===== src/rtl/hc4_prog_loader.sv =====
// HC4 boot loader: framed byte stream -> program memory,
// checksum verify, then release of the CPU reset.
module hc4_prog_loader #(
  parameter int          ADDR_WIDTH = 12,
  parameter logic [7:0]  SYNC_BYTE  = 8'hA5,
  parameter int          RESET_HOLD = 4
) (
  input  logic                  clk,
  input  logic                  Reset,
  input  logic [7:0]            in_data,
  input  logic                  in_valid,
  output logic                  in_ready,
  output logic [ADDR_WIDTH-1:0] prog_addr,
  output logic [7:0]            prog_data,
  output logic                  prog_we,
  output logic                  cpu_nReset,
  output logic                  busy,
  output logic                  done,
  output logic                  err
);

  localparam logic [2:0] S_IDLE  = 3'd0;
  localparam logic [2:0] S_LENHI = 3'd1;
  localparam logic [2:0] S_LENLO = 3'd2;
  localparam logic [2:0] S_DATA  = 3'd3;
  localparam logic [2:0] S_CHK   = 3'd4;
  localparam logic [2:0] S_HOLD  = 3'd5;
  localparam logic [2:0] S_RUN   = 3'd6;

  localparam int HW = $clog2(RESET_HOLD + 1);
  localparam logic [7:0] HI_MASK =
    8'((16'h00FF << (ADDR_WIDTH - 8)) & 16'h00FF);

  logic [2:0]            st_q, st_d;
  logic                  rdy_q, rdy_d;
  logic [7:0]            lenhi_q, lenhi_d;
  logic [15:0]           len_q, len_d;
  logic [ADDR_WIDTH:0]   idx_q, idx_d;
  logic [7:0]            sum_q, sum_d;
  logic [HW-1:0]         hcnt_q, hcnt_d;
  logic                  we_q, we_d;
  logic [ADDR_WIDTH-1:0] addr_q, addr_d;
  logic [7:0]            pdat_q, pdat_d;
  logic                  nres_q, nres_d;
  logic                  done_q, done_d;
  logic                  err_q, err_d;

  logic       fire;
  logic [7:0] chk_sum;
  logic       last;

  assign fire    = in_valid && rdy_q;
  assign chk_sum = sum_q + in_data;
  assign last    = (17'(idx_q) == {1'b0, len_q});

  // Frame parser next-state and datapath updates
  always_comb begin
    st_d    = st_q;
    lenhi_d = lenhi_q;
    len_d   = len_q;
    idx_d   = idx_q;
    sum_d   = sum_q;
    hcnt_d  = hcnt_q;
    we_d    = 1'b0;
    addr_d  = addr_q;
    pdat_d  = pdat_q;
    nres_d  = nres_q;
    done_d  = done_q;
    err_d   = err_q;
    unique case (st_q)
      S_IDLE, S_RUN: begin
        if (fire && in_data == SYNC_BYTE) begin
          done_d = 1'b0;
          err_d  = 1'b0;
          nres_d = 1'b0;
          st_d   = S_LENHI;
        end
      end
      S_LENHI: begin
        if (fire) begin
          lenhi_d = in_data;
          if (|(in_data & HI_MASK)) begin
            err_d = 1'b1;
            st_d  = S_IDLE;
          end else begin
            st_d = S_LENLO;
          end
        end
      end
      S_LENLO: begin
        if (fire) begin
          len_d = {lenhi_q, in_data};
          idx_d = '0;
          sum_d = '0;
          st_d  = S_DATA;
        end
      end
      S_DATA: begin
        if (fire) begin
          sum_d  = chk_sum;
          we_d   = 1'b1;
          addr_d = idx_q[ADDR_WIDTH-1:0];
          pdat_d = in_data;
          if (last) st_d = S_CHK;
          else      idx_d = idx_q + 1'b1;
        end
      end
      S_CHK: begin
        if (fire) begin
          if (chk_sum == 8'd0) begin
            hcnt_d = '0;
            st_d   = S_HOLD;
          end else begin
            err_d = 1'b1;
            st_d  = S_IDLE;
          end
        end
      end
      S_HOLD: begin
        if (hcnt_q == HW'(RESET_HOLD)) begin
          done_d = 1'b1;
          nres_d = 1'b1;
          st_d   = S_RUN;
        end else begin
          hcnt_d = hcnt_q + 1'b1;
        end
      end
      default: st_d = S_IDLE;
    endcase
    rdy_d = (st_d != S_HOLD) && !(st_q == S_DATA && fire);
  end

  // State and output registers with synchronous reset
  always_ff @(posedge clk) begin
    if (Reset) begin
      st_q    <= S_IDLE;
      rdy_q   <= 1'b0;
      lenhi_q <= '0;
      len_q   <= '0;
      idx_q   <= '0;
      sum_q   <= '0;
      hcnt_q  <= '0;
      we_q    <= 1'b0;
      addr_q  <= '0;
      pdat_q  <= '0;
      nres_q  <= 1'b0;
      done_q  <= 1'b0;
      err_q   <= 1'b0;
    end else begin
      st_q    <= st_d;
      rdy_q   <= rdy_d;
      lenhi_q <= lenhi_d;
      len_q   <= len_d;
      idx_q   <= idx_d;
      sum_q   <= sum_d;
      hcnt_q  <= hcnt_d;
      we_q    <= we_d;
      addr_q  <= addr_d;
      pdat_q  <= pdat_d;
      nres_q  <= nres_d;
      done_q  <= done_d;
      err_q   <= err_d;
    end
  end

  assign in_ready   = rdy_q;
  assign prog_we    = we_q;
  assign prog_addr  = addr_q;
  assign prog_data  = pdat_q;
  assign cpu_nReset = nres_q;
  assign done       = done_q;
  assign err        = err_q;
  assign busy       = (st_q == S_LENHI) || (st_q == S_LENLO) ||
                      (st_q == S_DATA)  || (st_q == S_CHK)   ||
                      (st_q == S_HOLD);

endmodule


===== config.mk =====
export PLATFORM = asap7
export DESIGN_NAME = hc4_prog_loader
export DESIGN_NICKNAME = d
export VERILOG_FILES = /design/src/rtl/hc4_prog_loader.sv
export SDC_FILE = /design/constraint.sdc
export NUM_CORES = 1
export LEC_CHECK = 0
export BUFFER_PORTS_ARGS = -buffer_cell BUFx2_ASAP7_75t_R
export CAP_MARGIN = 20
export CORE_MARGIN = 2
export CORE_UTILIZATION = 50
export CORNER = TC
export DETAILED_ROUTE_END_ITERATION = 8
export GPL_TIMING_DRIVEN = 1
export PLACE_DENSITY = 0.71
export SYNTH_ARGS = -nofsm -noshare
export SYNTH_HDL_FRONTEND = slang
export SYNTH_SLANG_ARGS = --single-unit

===== constraint.sdc =====
# times in ps, capacitances in fF
create_clock -name clk -period 1230 [get_ports clk]
set_input_delay 246 -clock clk [delete_from_list [all_inputs] [get_ports clk]]
set_output_delay 246 -clock clk [all_outputs]
set_load 5 [all_outputs]

==> metrics, run 1 <==
status=completed; DRT iter0 DRCs=~110; Flop pwr share=59.3%; # resized after CTS=0; largest net degree at the start of global routing=39; total grt overflow=0; skew final=6.937 ps; full die area=207.2 sq um; largest family of logic cells by synthesized area=compound AO/OA/AOI/OAI gates; post-route setup TNS=0 ps; post-synthesis cell type count=36; Finished Layout Cells=503; H-tree depth=3; reg-to-reg startpoint=st_q[2]; vias in the first global route=3167; Combinational Power Share=5.7%; Placed Cells=slightly below 500; PwrDens=slightly above 2000 nW/um^2; CTS sink cnt=75; XOR/XNOR Fraction of Synth Area=about a tenth; Placed Area=56.92 sq um; slew margin rel.=29.96%; syn avg cell area=0.1341 sq um; Seq cells post-synth=75; Routed Antenna Nets=0; CTS Buf Count=9; asr flop ratio synth=0%; Clk Latency, worst-skew pair=67 ps; cts-stage hold buffer count=0; M3 wire len=456 microns; Layout area overhead=8.039%; Port Buffer Count=36; worst min-delay path class=register to register; initial core utilization=52.45%; Worst Hold Depth=1; r2r endpoint=idx_q[11]; routed via count=roughly 3500; first-pass GRT wire length=approximately 1.6 mm; Pint=0.08984 mW; sequential area share after synthesis=between 40% and 50%; post-layout minimum cycle time=roughly 540 ps; Mapped Cells=approximately 400; final instance area=slightly below 60 sq um; Worst Path Required=1283 ps; Worst R2R Path Depth=8; clock buffer depth=2; VDD IR-drop max=0.0009639 V; Post-synth top flop=DFFHQNx1; core area=103.0 sq um; hold wc startpoint=prog_addr[8]; DRT Pass-1 Iters=3; total power draw=0.1212 mW; Die Y-Extent=14.40 microns; max-slew violation count=0; Reg area=21.87 sq um; commonest cells after routing, fill and taps aside=75 x DFFHQNx1, 61 x INVx1, 45 x BUFx2, 39 x NAND2x1, 31 x OA211x2; endpoints failing setup=0; Simple-Gate Fraction of Synth Area=18.40%; yosys warns=1; fillers=about 560; Die W=14.40 microns; Worst setup EP type=register; Clk pwr share=35.0%; TritonCTS clock tree=done; kind of critical path=input port to register; share of cells above drive strength 1=37.06%; r2r setup slk=between 700 and 800 ps; postcts setup bufs=0; Routed M4 length=73 microns; P_sw=0.03128 mW; CP arrival=596 ps; f_max=1842 MHz; Syn Nets=415; fin nets=436; Root Buffer=BUFx2; area of the multi-input gates=27.53 sq um; GRT Total Usage=5.657%; Hold Path End=prog_addr[8]; clock-pin slew on the worst setup and hold paths=41 ps; Startpoint Class=input port; diode count=0; worst-margin pin slew=224.1 ps; pre-CTS WS=619.5 ps; final hold vios=0; DR WL/cell=1.909 microns; Ports=37; Placer Congestion=0.5555; fin crit share=44.13%; final wirelength=about 960 microns; most common cell after layout, fill and taps aside=DFFHQNx1; RSZ-0062 raised after global routing=false; crit-path max FO=10; hold_ws=50.98 ps; Compound-Gate Fraction of Synth Area=21.93%; post-DP HPWL=slightly above 700 microns; final setup margin=687.2 ps; M2 Wirelength=roughly 410 microns; static leakage=55.09 nW; drt drc=0; post-synthesis adder-cell area fraction=1.106%; switch share=25.81%; final core occ=between 50% and 60%; row cnt=37; maxcap violations=0; via-per-instance ratio=6.893; Post-Syn Area=between 50 and 60 sq um
[power by group through the flow]
stage | clock [mW] | sequential, mW | combinational, mW
detailed placement | 0 | 0.0752 | 0.00694
global route | 0.0449 | 0.0718 | 0.00723
finish | 0.0425 | 0.0718 | 0.00691
floorplan | 0 | 0.0751 | 0.00576
global placement | 0 | 0.0752 | 0.00691
CTS | 0.0426 | 0.0718 | 0.00694
[cell families (layout without fill, tap and decap cells)]
kind of cell / count (synthesis) / after routing
compound gates: 95 / 95
xor+xnor: 32 / 32
fa+ha+maj: 4 / 4
buf+inv: 88 / 114
flops: 75 / 75
simple gates: 109 / 109
[cell usage after synthesis (all sizes together) (5+ instances only)]
| master | number | area, sq um |
|---|---|---|
| AND3 | 16 | 1.414 |
| OAI21 | 5 | 0.5832 |
| AND2 | 15 | 1.371 |
| NOR2 | 6 | 0.5249 |
| OA211 | 31 | 3.616 |
| XNOR2 | 28 | 4.491 |
| OR4 | 6 | 0.6124 |
| NAND2 | 39 | 3.412 |
| OA21 | 11 | 1.123 |
| OAI22 | 8 | 1.166 |
| AO21 | 7 | 0.6124 |
| OR2 | 8 | 0.6998 |
| AO32 | 6 | 0.6998 |
| AO22 | 15 | 1.968 |
| OR3 | 8 | 0.6998 |
| AND4 | 5 | 0.5103 |
| INV | 62 | 2.741 |
| BUF | 26 | 1.910 |
| DFFHQN | 75 | 21.87 |
[state kept, by name, indices dropped and copies added, names as in the netlist]
name / flops
prog_data: 8
done: 1
in_ready: 1
prog_addr: 12
hcnt_q: 3
lenhi_q: 8
err: 1
sum_q: 8
prog_we: 1
idx_q: 13
len_q: 16
st_q: 3
[metal layers]
metal	part of all wire, %	vias up	GRT usage (%)
M1	-	1405	-
M2	42	1874	12.61
M3	48	158	11.21
M4	7.6	30	2.026
M5	2.5	0	1.669
M6	0	0	0
M7	0	-	0
[area by class of cell]
cell class	count	area share (%)
multi-input combinational	240	47.14
sequential	75	37.45
inverter	62	4.694
timing repair buffer	36	4.494
tap	74	3.695
clock buffer	12	1.873
clock inverter	4	0.6492
[how the worst max path moves through the flow]
stage / depth (start not counted) / slack, ps / endpoint / start
floorplan: 9 / 659 / idx_q[11] / in_valid
global route: 9 / 686 / idx_q[11] / in_valid
finish: 9 / 687 / idx_q[11] / in_valid
global placement: 9 / 622 / idx_q[11] / in_valid
detailed placement: 9 / 620 / idx_q[11] / in_valid
CTS: 9 / 691 / idx_q[11] / in_valid
[worst max-delay path, stage by stage]
cell and delay, ps:
BUFx2 18, INVx1 8, OR4x1 64, OR4x1 47, AO31x2 28, OR5x1 60, OR5x1 64, XOR2x2 41
AND2x4 18
No activity file was read; power rests on OpenSTA's default activity.
==> run 2: changes to the inputs <==
- ABC_AREA: unset -> 1
- PLACE_DENSITY: 0.71 -> 0.7
- clock period: 1230 -> 500 ps (I/O delays scaled with it)
==> metrics, run 2 <==
largest family of logic cells by synthesized area=compound AO/OA/AOI/OAI gates; final wirelength=1.145 mm (+19%); Simple-Gate Fraction of Synth Area=20.81% (+2.4 points); share of cells above drive strength 1=23.84% (-13 points); Worst setup EP type=register; number of flip-flops under the largest register name=16 (unchanged); Die Y-Extent=15.15 microns (+5.2%); drt drc=0 (unchanged); Synth area leaders=DFFHQNx1 35%, NAND2x1 6.9%, INVx1 6.8%; full die area=229.5 sq um (+11%); Worst R2R Path Depth=13 (+5); initial core utilization=51.99% (-0.47 points); via-per-instance ratio=6.661 (-3.4%); top-count cell post-synth=INVx1; TritonCTS clock tree=done; Pint=0.2455 mW (+170%); hold wc startpoint=err; total grt overflow=0 (unchanged); M2 Wirelength=487 microns (+20%); switch share=24.65% (-1.2 points); post-synthesis cell type count=33 (-8.3%); final hold vios=0 (unchanged); Die W=15.15 microns (+5.2%); Worst Hold Depth=1 (unchanged); CTS sink cnt=75 (unchanged); Yosys top cell area share=35.19% (-5.3 points); Seq cells post-synth=75 (unchanged); Top reg by flops=len_q; kind of critical path=register to register; row cnt=40 (+8.1%); status=completed; RSZ-0062 raised after global routing=false; clock-pin slew on the worst setup and hold paths=26 ps (-14 ps); maxcap violations=0 (unchanged); max-slew violation count=0 (unchanged); Clk pwr share=40.4% (+5.4 points); endpoints failing setup=0 (unchanged); worst-margin pin slew=172.3 ps (-51.83 ps); f_max=2578 MHz; fin crit share=77.59%; post-synthesis adder-cell area fraction=0.3284% (-0.78 points); first-pass GRT wire length=1.886 mm (+21%); static leakage=63.04 nW (+14%); r2r setup slk=112 ps (-668 ps); core area=119.6 sq um (+16%); fin nets=544 (+25%); commonest cells after routing, fill and taps aside=97 x INVx1, 75 x DFFHQNx1, 49 x NAND2x1, 39 x NOR2x1; crit-path max FO=5 (-5); DRT Pass-1 Iters=3 (unchanged); skew final=4.865 ps (-2.072 ps); vias in the first global route=3902 (+23%); post-route setup TNS=0 ps (unchanged); sequential area share after synthesis=35.19% (-5.3 points); Hold Path End=err; cts-stage hold buffer count=0 (unchanged); Root Buffer=BUFx4; Layout area overhead=8.749%; VDD IR-drop max=0.003845 V (+300%); Syn Nets=515 (+24%); Placer Congestion=0.5544 (-0.20%); H-tree depth=3 (unchanged); Clk Latency, worst-skew pair=65 ps (-2 ps); GRT Total Usage=6.245% (+0.59 points); r2r endpoint=hcnt_q[2]; Routed M4 length=93 microns (+27%); DRT iter0 DRCs=80 (-27%); Post-synth top flop=DFFHQNx1; reg-to-reg startpoint=sum_q[0]; syn avg cell area=0.1236 sq um (-7.9%); # resized after CTS=0 (unchanged); synth cell count leaders=97 x INVx1, 75 x DFFHQNx1, 49 x NAND2x1; clock buffer depth=2 (unchanged); CTS Buf Count=9 (unchanged); final core occ=56.54% (-0.14 points); Combinational Power Share=5.5% (-0.2 points); slew margin rel.=46.16% (+16 points); asr flop ratio synth=0% (unchanged); Mapped Cells=503 (+25%); post-layout minimum cycle time=about 390 ps; DR WL/cell=1.856 microns (-2.8%); P_sw=0.08031 mW (+160%); M3 wire len=540 microns (+18%); Startpoint Class=register; post-DP HPWL=865.4 microns (+22%); Worst Path Required=549 ps (-734 ps); Compound-Gate Fraction of Synth Area=25.85% (+3.9 points); XOR/XNOR Fraction of Synth Area=7.811% (-1.7 points); postcts setup bufs=0 (unchanged); Flop pwr share=54.1% (-5.2 points); yosys warns=1 (unchanged); routed via count=4110 (+19%); Port Buffer Count=36 (unchanged); largest net degree at the start of global routing=33 (-15%); CP arrival=437 ps (-159 ps); Synth area leader=DFFHQNx1; diode count=0 (unchanged); most common cell after layout, fill and taps aside=INVx1; Ports=37 (unchanged); Routed Antenna Nets=0 (unchanged); Post-Syn Area=62.16 sq um (+15%); PwrDens=4821 nW/um^2 (+130%); worst min-delay path class=register to register
## run 2: changes by cell type in the layout (fill, tap and decap cells not counted), sizes merged, moves of 8 or more
cell   before  now
OAI21       5   23
INV        66  104
NOR2        6   41
OA211      31   16
XOR2        4   16
NAND2      39   53
OR2         8    0
AOI21       3   36
AO21        7   18
XNOR2      28   14
## run 2: worst max path at each step
stage | from | endpoint | slack [ps]
5_1_grt | sum_q[0] | hcnt_q[2] | 93
3_3_place_gp | in_data[1] | hcnt_q[0] | 84
6_report | sum_q[0] | hcnt_q[2] | 112
3_5_place_dp | in_data[1] | hcnt_q[0] | 75
4_1_cts | sum_q[0] | hcnt_q[2] | 113
2_1_floorplan | in_data[1] | hcnt_q[0] | 128
## run 2: logic make-up (layout without fill, tap and decap cells)
kind of cell	after synthesis	count (layout)
compound gates	138	138
simple gates	137	137
buf+inv	122	156
flops	75	75
xor+xnor	30	30
fa+ha+maj	1	1
## run 2: power groups by stage
stage	logic, mW	registers (mW)	clock network, mW
global route	0.0188	0.176	0.139
global placement	0.0177	0.184	0
detailed placement	0.0178	0.184	0
finish	0.0178	0.176	0.132
floorplan	0.0147	0.184	0
CTS	0.0179	0.176	0.133
## run 2: area by class of cell
type                            instances  area (sq um)
Fill cell                             654         51.96
Multi-Input combinational cell        306         34.06
Sequential cell                        75         21.87
Inverter                              100         4.418
Timing Repair Buffer                   40         2.974
Tap cell                               80         2.333
Clock buffer                           12         1.589
Clock inverter                          4        0.3499
## run 2: critical path, stage by stage (launching register included)
cell	delay [ps]
DFFHQNx1	67
INVx1	25
NAND2x1	20
FAx1	77
INVx1	20
NAND3x1	22
NOR2x1	17
OAI21x1	11
NOR2x1	17
NAND2x2	19
NOR2x2	16
AOI21x1	29
NAND2x1	16
AOI21x1	14
## run 2: per-stage QoR
stage	hold slack [ps]	instances	cell area, sq um	setup slack, ps	total power [mW]
after floorplan	51.44	503	62.15	127.5	0.1988
after global placement	52.93	601	65.65	84.20	0.2018
after detailed placement	53.93	601	65.65	74.55	0.2019
after CTS	53.56	617	67.59	113.5	0.3269
after global routing	56.52	617	67.59	92.85	0.3336
final	53.40	617	67.59	112.0	0.3258
## run 2: layer usage
layer / vias to the layer above / global-route usage (%) / part of all wire [%]
M7: - / 0 / 0
M6: 0 / 0 / 0
M5: 0 / 1.642 / 2.2
M4: 31 / 2.307 / 8.1
M3: 172 / 12.34 / 47
M2: 2226 / 14.10 / 43
M1: 1681 / - / -
==> run 3: changes to the inputs <==
- ABC_AREA: 1 -> 0
- PLACE_DENSITY: 0.7 -> 0.73
- clock period: 500 -> 340 ps (I/O delays scaled with it)
==> metrics, run 3 (synthesis gave the netlist of run 1 again) <==
status=complete, but fails checks; failing checks=setup timing; DRT iter0 DRCs=90 (+13%); DRT Pass-1 Iters=4 (+1); H-tree depth=3 (unchanged); Die W=14.40 microns (-5.0%); kind of critical path=register to register; total power draw=0.4721 mW (+45%); Die Y-Extent=14.40 microns (-5.0%); diode count=0 (unchanged); fillers=560 (-14%); Layout area overhead=18.53%; initial core utilization=52.45% (+0.47 points); CTS Buf Count=9 (unchanged); Startpoint Class=register; row cnt=37 (-7.5%); fin nets=495 (-9.0%); DR WL/cell=1.879 microns (+1.3%); RSZ-0062 raised after global routing=true; core area=103.0 sq um (-14%); final instance area=64.06 sq um (-5.2%); vias in the first global route=3553 (-8.9%); GRT Total Usage=6.305% (+0.059 points); total grt overflow=0 (unchanged); endpoints failing setup=10 (+10); routed via count=3812 (-7.3%); Top reg by flops=len_q; Reg area=21.88 sq um (about the same); PwrDens=7369 nW/um^2 (+53%); via-per-instance ratio=6.783 (+1.8%); post-layout minimum cycle time=361.2 ps (-26.81 ps); number of flip-flops under the largest register name=16 (unchanged); skew final=6.703 ps (+1.838 ps); final wirelength=1.056 mm (-7.8%); Ports=37 (unchanged); slew margin rel.=63.37% (+17 points); crit-path max FO=5 (unchanged); Worst setup EP type=register; max-slew violation count=0 (unchanged); static leakage=66.60 nW (+5.7%); full die area=207.2 sq um (-9.7%); Port Buffer Count=36 (unchanged); commonest cells after routing, fill and taps aside=74 x DFFHQNx1, 60 x INVx1, 58 x BUFx3, 45 x BUFx2, 38 x NAND2x1; CP arrival=429 ps (-8 ps); r2r setup slk=-21 ps (-133 ps); clock buffer depth=2 (unchanged); worst min-delay path class=input port to register; post-DP HPWL=812.1 microns (-6.2%); final hold vios=0 (unchanged); Placed Area=61.70 sq um (-6.0%); Clk Latency, worst-skew pair=69 ps (+3 ps); fin crit share=106.2% (+29 points); first-pass GRT wire length=1.720 mm (-8.8%); share of cells above drive strength 1=45.49% (+22 points); Placed Cells=540 (-10%); drt drc=0 (unchanged); maxcap violations=0 (unchanged); Worst Path Required=408 ps (-141 ps); most common cell after layout, fill and taps aside=DFFHQNx1; Routed Antenna Nets=0 (unchanged); final setup margin=-21.16 ps (-133.2 ps); CTS sink cnt=75 (unchanged); Root Buffer=BUFx2; largest net degree at the start of global routing=22 (-33%); clock-pin slew on the worst setup and hold paths=41 ps (+14 ps); TritonCTS clock tree=done; area of the multi-input gates=27.60 sq um (-19%); f_max=2769 MHz (+7.4%); VDD IR-drop max=0.003292 V (-14%); Finished Layout Cells=562 (-8.9%); Placer Congestion=0.5923 (+6.8%); worst-margin pin slew=117.2 ps (-55.08 ps)
==> run 3: changes by cell type in the layout (fill, tap and decap cells not counted), sizes merged, moves of 8 or more <==
cell and change:
XOR2 -12, BUF +56, OR2 +8, XNOR2 +14, OAI21 -18, INV -39
AO21 -11, NOR2 -35, NAND2 -14, OA211 +15, AOI21 -33
==> run 3: metrics by stage <==
step                util (%)  setup WS (ps)  setup TNS, ps  hold slack (ps)
floorplan                  -         -55.64         -303.3            51.02
global placement       59.88         -40.14         -326.8            51.79
detailed placement     59.88         -42.94         -370.8            52.08
CTS                    61.92         -20.75         -105.6            15.15
global route           62.18         -31.35         -220.2            11.83
finish                 62.18         -21.16         -117.9            16.88
==> run 3: critical path, stage by stage (launching register included) <==
cell and delay (ps):
DFFHQNx1 64, INVx2 15, NAND2x2 13, FAx1 24
AO21x1 32, AO22x2 28, XNOR2x2 30, XNOR2x2 34
OR5x1 54, OA31x2 34, OA211x2 34
==> run 3: power breakdown <==
part,switching [mW],internal (mW),leakage [nW],total [mW]
clock,0.0990,0.0836,2.27,0.183
sequential,0.000712,0.259,16.5,0.260
combinational,0.0160,0.0136,47.9,0.0296
==> run 3: cell type report <==
type / count / share of cell area, %
clock buffers: 13 / 2.390
clock inverters: 3 / 0.4552
inverters: 62 / 4.301
multi-input cells: 240 / 43.08
flip-flops and latches: 75 / 34.16
well taps: 74 / 3.368
repair buffers: 95 / 12.24
==> run 3: worst paths after layout <==
check           startpoint            end  cells past startpoint
max               sum_q[0]      hcnt_q[1]                     10
min                  Reset        st_q[0]                      2
max reg2reg       sum_q[0]      hcnt_q[1]                     10
min reg2reg  prog_addr[10]  prog_addr[10]                      1
==> run 3: timing repair <==
action                     in CTS  in global routing
hold buffers                    0                  0
setup endpoints to repair      11                 11
pin swaps                      12                  6
setup buffers                   3                  3
resized for setup               1                  0
==> run 3: per-layer routing <==
| metal | vias up | track usage (%) | share of wire (%) | wire (microns) |
|---|---|---|---|---|
| M1 | 1523 | - | - | - |
| M2 | 2060 | 13.93 | 39 | 416 |
| M3 | 196 | 12.36 | 48 | 511 |
| M4 | 33 | 2.739 | 9.3 | 98 |
| M5 | 0 | 1.688 | 2.7 | 28 |
| M6 | 0 | 0 | 0 | 0 |
| M7 | - | 0 | 0 | 0 |
